$ cat src/rtl/fetch_unit_if.sv
// Fetch-stage bus bundle: the instruction-memory request/response channel and
// the ID-side valid/ready handshake. The master is the fetch unit; the slave
// side is the memory plus the decode stage.
interface fetch_unit_if #(
  parameter int XLEN = 32
) ();
  logic            imem_req_valid;
  logic            imem_req_ready;
  logic [XLEN-1:0] imem_addr;
  logic            imem_rsp_valid;
  logic [XLEN-1:0] imem_rsp_data;

  logic            id_valid;
  logic            id_ready;
  logic [XLEN-1:0] id_instr;
  logic [XLEN-1:0] id_pc;
  logic [XLEN-1:0] id_pc4;
  logic            id_pred_taken;

  modport master (
    output imem_req_valid, imem_addr,
    input  imem_req_ready, imem_rsp_valid, imem_rsp_data,
    output id_valid, id_instr, id_pc, id_pc4, id_pred_taken,
    input  id_ready
  );

  modport slave (
    input  imem_req_valid, imem_addr,
    output imem_req_ready, imem_rsp_valid, imem_rsp_data,
    input  id_valid, id_instr, id_pc, id_pc4, id_pred_taken,
    output id_ready
  );
endinterface

$ cat src/rtl/fetch_unit.sv
// Pipelined instruction fetch: PC generation (redirect > prediction > PC+4),
// in-order memory requests tracked by an in-flight PC queue, and a fetch queue
// feeding ID. A redirect flushes both queues and arms a drop counter so that
// responses to requests issued before the redirect are silently discarded.
module fetch_unit #(
  parameter int              XLEN     = 32,
  parameter logic [XLEN-1:0] RESET_PC = '0,
  parameter int              FQ_DEPTH = 4
) (
  input  logic            clk,
  input  logic            rst,
  output logic [XLEN-1:0] bp_lookup_pc,
  input  logic            bp_hit,
  input  logic            bp_taken,
  input  logic [XLEN-1:0] bp_pred_pc,
  input  logic            ex_redirect,
  input  logic [XLEN-1:0] ex_target,
  fetch_unit_if.master    bus
);
  localparam int AW = $clog2(FQ_DEPTH);
  localparam int CW = AW + 1;
  localparam int OW = CW + 1;

  typedef logic [XLEN-1:0] word_t;

  word_t          pc_q, pc_d;
  // in-flight queue: PC and prediction of each live outstanding request
  word_t          ifq_pc_q   [FQ_DEPTH], ifq_pc_d   [FQ_DEPTH];
  logic           ifq_pred_q [FQ_DEPTH], ifq_pred_d [FQ_DEPTH];
  logic [AW-1:0]  ifq_wr_q, ifq_wr_d, ifq_rd_q, ifq_rd_d;
  // fetch queue toward ID
  word_t          fq_instr_q [FQ_DEPTH], fq_instr_d [FQ_DEPTH];
  word_t          fq_pc_q    [FQ_DEPTH], fq_pc_d    [FQ_DEPTH];
  word_t          fq_pc4_q   [FQ_DEPTH], fq_pc4_d   [FQ_DEPTH];
  logic           fq_pred_q  [FQ_DEPTH], fq_pred_d  [FQ_DEPTH];
  logic [AW-1:0]  fq_wr_q, fq_wr_d, fq_rd_q, fq_rd_d;
  logic [CW-1:0]  fq_cnt_q, fq_cnt_d;
  logic [CW-1:0]  out_q, out_d;    // all outstanding requests, stale included
  logic [CW-1:0]  drop_q, drop_d;  // responses still to be discarded

  logic           pred, acc, pop, rsp, push;
  logic [OW-1:0]  occ;
  logic           unused;

  assign unused = ex_target[0];
  assign pred   = bp_hit & bp_taken;
  assign rsp    = bus.imem_rsp_valid;
  assign occ    = {1'b0, fq_cnt_q} + {1'b0, out_q};

  assign bp_lookup_pc      = pc_q;
  assign bus.imem_addr     = pc_q;
  // rst gates the request so it drops immediately when reset asserts
  assign bus.imem_req_valid = rst && !ex_redirect && (occ < OW'(FQ_DEPTH));
  assign bus.id_valid      = (fq_cnt_q != '0) && !ex_redirect;
  assign bus.id_instr      = fq_instr_q[fq_rd_q];
  assign bus.id_pc         = fq_pc_q[fq_rd_q];
  assign bus.id_pc4        = fq_pc4_q[fq_rd_q];
  assign bus.id_pred_taken = fq_pred_q[fq_rd_q];

  assign acc = bus.imem_req_valid & bus.imem_req_ready;
  assign pop = bus.id_valid & bus.id_ready;

  // next-state: PC selection, queue pushes/pops, counters, redirect flush
  always_comb begin
    pc_d       = pc_q;
    ifq_pc_d   = ifq_pc_q;
    ifq_pred_d = ifq_pred_q;
    ifq_wr_d   = ifq_wr_q;
    ifq_rd_d   = ifq_rd_q;
    fq_instr_d = fq_instr_q;
    fq_pc_d    = fq_pc_q;
    fq_pc4_d   = fq_pc4_q;
    fq_pred_d  = fq_pred_q;
    fq_wr_d    = fq_wr_q;
    fq_rd_d    = fq_rd_q;
    fq_cnt_d   = fq_cnt_q;
    drop_d     = drop_q;
    push       = 1'b0;
    // acc is already forced low during a redirect
    out_d      = out_q + CW'(acc) - CW'(rsp);

    if (ex_redirect) begin
      pc_d     = {ex_target[XLEN-1:1], 1'b0};
      ifq_wr_d = '0;
      ifq_rd_d = '0;
      fq_wr_d  = '0;
      fq_rd_d  = '0;
      fq_cnt_d = '0;
      // everything still in flight after this cycle is stale
      drop_d   = out_q - CW'(rsp);
    end else begin
      if (acc) begin
        ifq_pc_d[ifq_wr_q]   = pc_q;
        ifq_pred_d[ifq_wr_q] = pred;
        ifq_wr_d             = ifq_wr_q + AW'(1);
        pc_d                 = pred ? bp_pred_pc : pc_q + word_t'(4);
      end
      if (rsp) begin
        if (drop_q != '0) begin
          drop_d = drop_q - CW'(1);
        end else begin
          push                = 1'b1;
          fq_instr_d[fq_wr_q] = bus.imem_rsp_data;
          fq_pc_d[fq_wr_q]    = ifq_pc_q[ifq_rd_q];
          fq_pc4_d[fq_wr_q]   = ifq_pc_q[ifq_rd_q] + word_t'(4);
          fq_pred_d[fq_wr_q]  = ifq_pred_q[ifq_rd_q];
          fq_wr_d             = fq_wr_q + AW'(1);
          ifq_rd_d            = ifq_rd_q + AW'(1);
        end
      end
      if (pop) fq_rd_d = fq_rd_q + AW'(1);
      fq_cnt_d = fq_cnt_q + CW'(push) - CW'(pop);
    end
  end

  // state registers; storage cleared too so head fields read zero after reset
  always_ff @(posedge clk or negedge rst) begin
    if (!rst) begin
      pc_q     <= RESET_PC;
      ifq_wr_q <= '0;
      ifq_rd_q <= '0;
      fq_wr_q  <= '0;
      fq_rd_q  <= '0;
      fq_cnt_q <= '0;
      out_q    <= '0;
      drop_q   <= '0;
      for (int i = 0; i < FQ_DEPTH; i++) begin
        ifq_pc_q[i]   <= '0;
        ifq_pred_q[i] <= 1'b0;
        fq_instr_q[i] <= '0;
        fq_pc_q[i]    <= '0;
        fq_pc4_q[i]   <= '0;
        fq_pred_q[i]  <= 1'b0;
      end
    end else begin
      pc_q       <= pc_d;
      ifq_pc_q   <= ifq_pc_d;
      ifq_pred_q <= ifq_pred_d;
      ifq_wr_q   <= ifq_wr_d;
      ifq_rd_q   <= ifq_rd_d;
      fq_instr_q <= fq_instr_d;
      fq_pc_q    <= fq_pc_d;
      fq_pc4_q   <= fq_pc4_d;
      fq_pred_q  <= fq_pred_d;
      fq_wr_q    <= fq_wr_d;
      fq_rd_q    <= fq_rd_d;
      fq_cnt_q   <= fq_cnt_d;
      out_q      <= out_d;
      drop_q     <= drop_d;
    end
  end
endmodule

$ cat src/flat_wrapper.sv
// flat-port wrapper written by rule: the top's interface ports become plain ports
module fetch_unit_flat 
#(
  parameter int              XLEN     = 32,
  parameter logic [XLEN-1:0] RESET_PC = '0,
  parameter int              FQ_DEPTH = 4
)
  (clk, rst, bp_lookup_pc, bp_hit, bp_taken, bp_pred_pc, ex_redirect, ex_target, bus_imem_req_valid, bus_imem_addr, bus_imem_req_ready, bus_imem_rsp_valid, bus_imem_rsp_data, bus_id_valid, bus_id_instr, bus_id_pc, bus_id_pc4, bus_id_pred_taken, bus_id_ready);
  fetch_unit_if #(.XLEN(XLEN)) bus_i ();
  input  logic clk;
  input  logic rst;
  output logic [XLEN-1:0] bp_lookup_pc;
  input  logic bp_hit;
  input  logic bp_taken;
  input  logic [XLEN-1:0] bp_pred_pc;
  input  logic ex_redirect;
  input  logic [XLEN-1:0] ex_target;
  output wire logic [$bits(bus_i.imem_req_valid)-1:0] bus_imem_req_valid;
  output wire logic [$bits(bus_i.imem_addr)-1:0] bus_imem_addr;
  input wire logic [$bits(bus_i.imem_req_ready)-1:0] bus_imem_req_ready;
  input wire logic [$bits(bus_i.imem_rsp_valid)-1:0] bus_imem_rsp_valid;
  input wire logic [$bits(bus_i.imem_rsp_data)-1:0] bus_imem_rsp_data;
  output wire logic [$bits(bus_i.id_valid)-1:0] bus_id_valid;
  output wire logic [$bits(bus_i.id_instr)-1:0] bus_id_instr;
  output wire logic [$bits(bus_i.id_pc)-1:0] bus_id_pc;
  output wire logic [$bits(bus_i.id_pc4)-1:0] bus_id_pc4;
  output wire logic [$bits(bus_i.id_pred_taken)-1:0] bus_id_pred_taken;
  input wire logic [$bits(bus_i.id_ready)-1:0] bus_id_ready;
  assign bus_imem_req_valid = bus_i.imem_req_valid;
  assign bus_imem_addr = bus_i.imem_addr;
  assign bus_i.imem_req_ready = bus_imem_req_ready;
  assign bus_i.imem_rsp_valid = bus_imem_rsp_valid;
  assign bus_i.imem_rsp_data = bus_imem_rsp_data;
  assign bus_id_valid = bus_i.id_valid;
  assign bus_id_instr = bus_i.id_instr;
  assign bus_id_pc = bus_i.id_pc;
  assign bus_id_pc4 = bus_i.id_pc4;
  assign bus_id_pred_taken = bus_i.id_pred_taken;
  assign bus_i.id_ready = bus_id_ready;
  fetch_unit #(.XLEN(XLEN), .RESET_PC(RESET_PC), .FQ_DEPTH(FQ_DEPTH)) u_core (.clk(clk), .rst(rst), .bp_lookup_pc(bp_lookup_pc), .bp_hit(bp_hit), .bp_taken(bp_taken), .bp_pred_pc(bp_pred_pc), .ex_redirect(ex_redirect), .ex_target(ex_target), .bus(bus_i));
endmodule
$ cat config.mk
export PLATFORM = ihp-sg13g2
export DESIGN_NAME = fetch_unit_flat
export DESIGN_NICKNAME = d
export VERILOG_FILES = /design/src/rtl/fetch_unit_if.sv /design/src/rtl/fetch_unit.sv /design/src/flat_wrapper.sv
export SDC_FILE = /design/constraint.sdc
export NUM_CORES = 1
export LEC_CHECK = 0
export BUFFER_PORTS_ARGS = -buffer_cell sg13g2_buf_2
export CORE_ASPECT_RATIO = 1.75
export CORE_MARGIN = 30
export CORE_UTILIZATION = 25
export DETAILED_ROUTE_END_ITERATION = 10
export GPL_TIMING_DRIVEN = 1
export PLACE_DENSITY = 0.46
export SYNTH_ARGS = -nofsm -noshare
export SYNTH_HDL_FRONTEND = slang
export SYNTH_SLANG_ARGS = --single-unit
export TNS_END_PERCENT = 50
$ cat constraint.sdc
create_clock -name clk -period 4.1 [get_ports clk]
set_input_delay 0.41 -clock clk [delete_from_list [all_inputs] [get_ports clk]]
set_output_delay 0.41 -clock clk [all_outputs]
set_load 0.03 [all_outputs]
==> run summary, run 1 <==
======================================================================================================
Total power per unit cell area                                                             345 nW/um^2
Crit path buffers/inverters                                                                          2
DRT Wirelength                                                                              110,000 um
Static leakage                                                                                 9030 nW
GPL Wtd Cong                                                                                     0.523
Warnings, synthesis                                                                                  1
Post-CTS repair timing setup buffer count                                                            0
Syn Nets                                                                                         2,060
Cell chosen for the clock root                                                            sg13g2_buf_16
Post-CTS sizing                                                                                      0
IO buf count                                                                                       265
Max capacitance violation total                                                                      0
Complex-gate fraction of the synthesized area                                                    3.81%
Internal cell power                                                                            14.5 mW
Total half-perimeter wirelength after legalization and detailed placement                    86,000 um
Congestion Overflow GR                                                                               0
Maximum fanout count along the critical path                                                         8
Area of the die                                                                           253,000 sq um
Worst slew margin relative to its limit                                                          76.0%
Power after layout                                                                             19.0 mW
Filler cells                                                                                    12,500
Outcome                                                                                   complete, but fails checks
Via count of the first global-routing pass                                                      18,300
Synthesized instance count                                                                       1,956
Average via count per standard cell                                                               6.96
Worst setup EP type                                                                           register
Net switching power                                                                            4.40 mW
Total clock sinks                                                                                  561
Avg Cell Area, Syn                                                                          24.8 sq um
Overall Global Routing Usage                                                                     5.65%
Global-route wire length before repair                                                      159,000 um
Mapped Area                                                                               48,500 sq um
Post-layout min period                                                                         2.79 ns
Portion of total power attributed to sequential cells                                            50.7%
Vias after detailed routing                                                                     16,500
Violations in the final reports                                                           max-fanout violations
Dominant combinational cell family by area after synthesis                                multiplexers
Most frequent cell on the critical path                                                   sg13g2_buf_1
Clock tree from TritonCTS                                                                         done
Accumulated negative setup slack                                                                  0 ns
Ports                                                                                              267
Slew at the pin closest to its max-slew limit                                                 0.601 ns
Fin crit share                                                                                   68.0%
Peak Freq                                                                                    0.359 GHz
Critical-path top delay cell                                                              sg13g2_nand3_1
Count of final max-slew check failures                                                               0
Antenna Nets Post-Route                                                                              0
Share of final-layout standard cells stronger than drive strength 1                              16.2%
Class of the worst hold path                                                              input pin to register
Diode insertion count for antenna repair                                                             0
Number of clock buffers inserted by TritonCTS                                                       88
Post-Route Utilization                                                                           28.4%
DIE WIDTH                                                                                       393 um
Clock transition at the register clock pins on the worst setup and hold paths after CTS        0.02 ns
Required time of the critical path                                                             4.33 ns
Number of tap instances                                                                              0
Final setup vio count                                                                                0
Initial antenna violation count                                                                      2
Iteration count of the initial detailed-routing pass                                                 4
Mux contribution to synthesized area                                                             26.8%
DRC                                                                                                  0
Core Area                                                                                 194,000 sq um
Most frequent cells in the layout                                                         sg13g2_dfrbpq_1, sg13g2_mux2_1, sg13g2_buf_1
Synthesized flop and latch total                                                                   561
Fraction of power consumed by combinational cells                                                21.8%
Share of synthesized cell area in and, or, nand and nor gates                                    5.47%
Net switching fraction of the power                                                              23.2%
Max-fanout violation count                                                                           1
Critical Path Start Type                                                                      register
Layout overhead on the synthesized area                                                          13.2%
Hold-fix buffers at CTS                                                                              0
Hold Violations, Final                                                                               0
Sequential element share of the synthesized area                                                 56.6%
Family with the most delay on the worst path                                              simple AND/OR/NAND/NOR gates
DRC marker count from the first detailed-route iteration                                           677
Clock power frac                                                                                 27.5%
Latest clock arrival within the worst-skew pair                                                0.36 ns
IR drop worst, VDD                                                                           0.00683 V
Cell variety after synth                                                                            35
Initial core utilization                                                                         25.1%
Data arrival at the endpoint of the critical path                                              3.02 ns
H-tree depth reported by CTS                                                                         4
Largest net degree at the start of global routing                                                   17
Xor and xnor fraction of the mapped netlist area                                                 1.59%
Clock skew                                                                                   0.0217 ns
RSZ-0062 raised after global routing                                                             false
Crit-path cells                                                                           buf_1, mux4_1, nand3_1, nor2_1, buf_1, nand4_1, xnor2_1, mux2_1
Wire length per cell                                                                           46.3 um
Longest Clk Path Bufs                                                                                3
Category of the critical setup timing path                                                register to register
Primary FF master, synth                                                                  sg13g2_dfrbpq_1
Core Rows                                                                                          154
Largest stage delay, worst path                                                                0.48 ns
Die height                                                                                      643 um
Most common cell after layout, fill and taps aside                                        sg13g2_dfrbpq_1
Layout Nets                                                                                      2,464
======================================================================================================
-- cell families after synthesis --
kind of cell	after synthesis
compound gates	192
xor+xnor	53
buf+inv	275
flops	561
mux	575
simple gates	300
-- cell usage after synthesis, drive strengths merged, types with 20 or more instances --
cell type    n  area (sq um)
a21oi       62           562
and2        27           245
buf        252          2640
dfrbpq     561         27500
inv         23           125
mux2       447          8120
mux4       128          4880
nand2       84           610
nand3       32           290
nand4       20           218
nor2        63           457
nor3        22           214
o21ai       99           898
xnor2       28           406
xor2        25           363
-- cell type report --
cell class / instances / area [sq um] / share of cell area (%)
repair buffers: 566 / 4610 / 8.40
clock buffers: 98 / 4450 / 8.09
clock inverters: 1 / 5.44 / 0.00991
inverters: 23 / 125 / 0.228
flip-flops and latches: 561 / 27500 / 50.0
multi-input cells: 1120 / 18300 / 33.3
-- power groups by stage --
stage | clock, mW | sequential, mW | combinational (mW)
2_1_floorplan | 0 | 9.50 | 3.08
3_3_place_gp | 0 | 9.61 | 4.25
3_5_place_dp | 0 | 9.67 | 4.28
4_1_cts | 5.28 | 9.61 | 4.30
5_1_grt | 5.50 | 9.70 | 4.56
6_report | 5.21 | 9.60 | 4.14
-- worst register-to-register path: cells and delay by family (launching register included) --
family                    cells  stage delay, ns
buffers and inverters         2            0.66
DFF                           1            0.37
muxes                         2            0.53
xor gates and xnor gates      1            0.24
and+or+nand+nor               3            0.85
-- sequential cells by signal (all words and copies together) (netlist names), 3 cells and up --
name                 flops
u_core.ifq_pred_q        4
u_core.drop_q            3
u_core.fq_pred_q         4
u_core.bp_lookup_pc     32
u_core.out_q             3
u_core.fq_pc4_q        128
u_core.fq_cnt_q          3
u_core.ifq_pc_q        128
u_core.fq_pc_q         120
u_core.fq_instr_q      128
-- worst paths after layout --
kind | start | end | slack, ns | cells past startpoint
worst max-delay path | u_core.ifq_rd_q[0]$_DFFE_PN0P_ | u_core.fq_pc4_q[29]$_DFFE_PN0P_ | 1.31 | 8
worst max register to register | u_core.ifq_rd_q[0]$_DFFE_PN0P_ | u_core.fq_pc4_q[29]$_DFFE_PN0P_ | 1.31 | 8
min in group asynchronous | rst | u_core.fq_pc_q[27]$_DFFE_PN0P_ | 0.45 | 2
worst min-delay path | ex_target[7] | u_core.bp_lookup_pc[7]$_DFFE_PN0P_ | 0.23 | 3
worst min register to register | u_core.fq_pc4_q[39]$_DFFE_PN0P_ | u_core.fq_pc4_q[39]$_DFFE_PN0P_ | 0.28 | 2
max in group asynchronous | rst | u_core.fq_instr_q[93]$_DFFE_PN0P_ | 1.50 | 11
-- stage by stage --
step	hold slack (ns)	cell area, sq um	cells	setup slack, ns
6_report	0.234	54900	2369	1.31
5_1_grt	0.115	54900	2369	1.09
3_3_place_gp	0.272	50500	2270	1.10
3_5_place_dp	0.278	50500	2270	1.05
2_1_floorplan	0.262	48500	1956	2.37
4_1_cts	0.118	54900	2369	1.19
-- layer usage --
layer | vias up | wire length, um | global-route usage [%]
Metal5 | - | 14 | 0
Metal4 | 2 | 1370 | 0.0920
Metal3 | 141 | 48100 | 8.98
Metal2 | 7938 | 60200 | 14.0
Metal1 | 8410 | - | -
No activity file was read; power rests on OpenSTA's default activity.
==> inputs of run 2 (changes only) <==
--- a/config.mk
+++ b/config.mk
@@ -11,7 +11,7 @@
 export CORE_UTILIZATION = 25
 export DETAILED_ROUTE_END_ITERATION = 10
 export GPL_TIMING_DRIVEN = 1
-export PLACE_DENSITY = 0.46
+export PLACE_DENSITY = 0.47
 export SYNTH_ARGS = -nofsm -noshare
 export SYNTH_HDL_FRONTEND = slang
 export SYNTH_SLANG_ARGS = --single-unit
==> constraint.sdc (replaced) <==
create_clock -name clk -period 2.34 [get_ports clk]
set_input_delay 0.234 -clock clk [delete_from_list [all_inputs] [get_ports clk]]
set_output_delay 0.234 -clock clk [all_outputs]
set_load 0.03 [all_outputs]
==> run summary, run 2 (synthesis gave the netlist of run 1 again) <==
======================================================================================================
Outcome                                                                                   complete, but fails checks
Violations in the final reports                                                           max-fanout violations
Post-CTS sizing                                                                                      0
Net switching fraction of the power                                                              23.2%
Critical Path Start Type                                                                     input pin
Worst-case reg-to-reg path depth                                                                     7
Clock transition at the register clock pins on the worst setup and hold paths after CTS        0.02 ns
Class of the worst hold path                                                              input pin to register
HP Start                                                                                  ex_target[9]
GPL Wtd Cong                                                                                     0.525
DRT Wirelength                                                                              112,000 um
Net switching power                                                                            7.75 mW
Area of the die                                                                           253,000 sq um
H-tree depth reported by CTS                                                                         4
Iteration count of the initial detailed-routing pass                                                 4
Power after layout                                                                             33.4 mW
Clock skew                                                                                   0.0159 ns
Destination of the worst hold path                                                        u_core.bp_lookup_pc[9]$_DFFE_PN0P_
Internal cell power                                                                            25.6 mW
DRC marker count from the first detailed-route iteration                                           703
Die height                                                                                      643 um
Worst slew margin relative to its limit                                                          81.7%
Endpoint of the most critical register-to-register path                                   u_core.fq_pc4_q[91]$_DFFE_PN0P_
Required time of the critical path                                                             2.57 ns
Metal4 Wirelength                                                                              1250 um
IR drop worst, VDD                                                                           0.00892 V
Cell chosen for the clock root                                                            sg13g2_buf_16
Largest net degree at the start of global routing                                                   17
DRC                                                                                                  0
Ports                                                                                              267
Clock power frac                                                                                 27.2%
Count of final max-slew check failures                                                               0
Accumulated negative setup slack                                                                  0 ns
Core Rows                                                                                          154
Core Area                                                                                 194,000 sq um
Fin crit share                                                                                   92.0%
IO buf count                                                                                       265
Static leakage                                                                                 8970 nW
Wire length per cell                                                                           45.3 um
Share of final-layout standard cells stronger than drive strength 1                              18.0%
FF+latch area                                                                             27,500 sq um
Hold-fix buffers at CTS                                                                             35
Initial antenna violation count                                                                      3
Fraction of power consumed by combinational cells                                                22.3%
Area taken by multi-input logic gates                                                     18,300 sq um
Hold Violations, Final                                                                               0
Total power per unit cell area                                                             593 nW/um^2
Slack of the critical path                                                                    0.186 ns
Category of the critical setup timing path                                                input pin to register
Longest Clk Path Bufs                                                                                3
Antenna Nets Post-Route                                                                              0
RSZ-0062 raised after global routing                                                             false
Filler cells                                                                                    12,400
Post-layout min period                                                                         2.15 ns
Max-fanout violation count                                                                           1
Clock tree from TritonCTS                                                                         done
Latest clock arrival within the worst-skew pair                                                0.35 ns
Number of clock buffers inserted by TritonCTS                                                       88
R2r setup slk                                                                                  0.25 ns
Vias after detailed routing                                                                     16,800
Data arrival at the endpoint of the critical path                                              2.38 ns
Final setup vio count                                                                                0
Count of cells along the worst hold path                                                             3
Layout Nets                                                                                      2,556
Overall Global Routing Usage                                                                     5.69%
Total half-perimeter wirelength after legalization and detailed placement                    88,000 um
Most common cell after layout, fill and taps aside                                        sg13g2_dfrbpq_1
Via count of the first global-routing pass                                                      18,600
Slew at the pin closest to its max-slew limit                                                 0.459 ns
Pre-CTS setup slack                                                                           0.182 ns
Maximum fanout count along the critical path                                                         8
Peak Freq                                                                                    0.464 GHz
Reg2Reg Launch Point                                                                      u_core.ifq_rd_q[0]$_DFFE_PN0P_
Post-CTS repair timing setup buffer count                                                            0
Wire length on Metal3                                                                        48,300 um
Top flop regs                                                                             u_core.fq_instr_q x128, u_core.fq_pc4_q x128, u_core.ifq_pc_q x128
Max capacitance violation total                                                                      0
Initial core utilization                                                                         25.1%
Worst setup EP type                                                                           register
DIE WIDTH                                                                                       393 um
Length of routed wiring on Metal2                                                            62,100 um
Average via count per standard cell                                                               6.82
Number of tap instances                                                                              0
Most frequent cells in the layout                                                         sg13g2_dfrbpq_1, sg13g2_mux2_1, sg13g2_buf_2
Congestion Overflow GR                                                                               0
Global-route wire length before repair                                                      160,000 um
Layout overhead on the synthesized area                                                          16.1%
Total clock sinks                                                                                  561
Portion of total power attributed to sequential cells                                            50.5%
======================================================================================================
run 2: changes by cell type in the layout (fill, tap and decap cells not counted), sizes merged:
cell         before  now
antennanp         0    1
buf             664  715
dlygate4sd3       0   41
run 2: layout make-up:
cell class,count,share of cell area [%]
sequential,561,48.8
multi-input combinational,1120,32.4
timing repair buffer,658,10.7
clock buffer,98,7.89
inverter,23,0.222
clock inverter,1,0.00966
antenna,1,0.00966
run 2: worst max-delay path by stage:
stage / from / endpoint / slack [ns] / depth (start not counted)
3_5_place_dp: rst / u_core.ifq_pc_q[99]$_DFFE_PN0P_ / 0.18 / 8
3_3_place_gp: u_core.ifq_rd_q[0]$_DFFE_PN0P_ / u_core.fq_pc4_q[127]$_DFFE_PN0P_ / 0.19 / 9
6_report: rst / u_core.ifq_pred_q[3]$_DFFE_PN0P_ / 0.19 / 9
5_1_grt: rst / u_core.ifq_pc_q[100]$_DFFE_PN0P_ / 0.02 / 9
4_1_cts: u_core.ifq_rd_q[0]$_DFFE_PN0P_ / u_core.fq_pc4_q[127]$_DFFE_PN0P_ / 0.17 / 9
2_1_floorplan: u_core.ifq_rd_q[0]$_DFFE_PN0P_ / u_core.fq_pc4_q[126]$_DFFE_PN0P_ / 0.74 / 10
run 2: power groups by stage:
stage	combinational (mW)	clock (mW)	sequential, mW
final	7.46	9.09	16.8
after global placement	7.61	0	16.9
after CTS	7.73	9.21	16.9
after global routing	8.18	9.56	17.0
after floorplan	5.39	0	16.7
after detailed placement	7.66	0	17.0
run 2: through the flow:
| stage | utilization, % | cell area [sq um] | hold WS (ns) | instances |
|---|---|---|---|---|
| 6_report | 29.1 | 56300 | 0.0935 | 2462 |
| 5_1_grt | 29.1 | 56300 | 0.00156 | 2462 |
| 4_1_cts | 29.0 | 56200 | 0.000705 | 2455 |
| 3_5_place_dp | 26.4 | 51200 | 0.277 | 2321 |
| 3_3_place_gp | 26.4 | 51200 | 0.272 | 2321 |
| 2_1_floorplan | - | 48500 | 0.262 | 1956 |
run 2: worst max-delay path: stages:
cell and delay [ns]:
sg13g2_dlygate4sd3_1 0.38, sg13g2_buf_2 0.13, sg13g2_inv_1 0.04, sg13g2_nor3_1 0.26, sg13g2_nand4_1 0.39, sg13g2_nor3_1 0.22
sg13g2_buf_2 0.21, sg13g2_buf_1 0.29, sg13g2_mux2_1 0.22
run 2: layer usage:
layer | part of all wire, % | global-route usage (%) | vias to the layer above
Metal5 | 0 | 0 | -
Metal2 | 56 | 14.4 | 8081
Metal4 | 1.1 | 0 | 0
Metal3 | 43 | 8.90 | 117
Metal1 | - | - | 8593
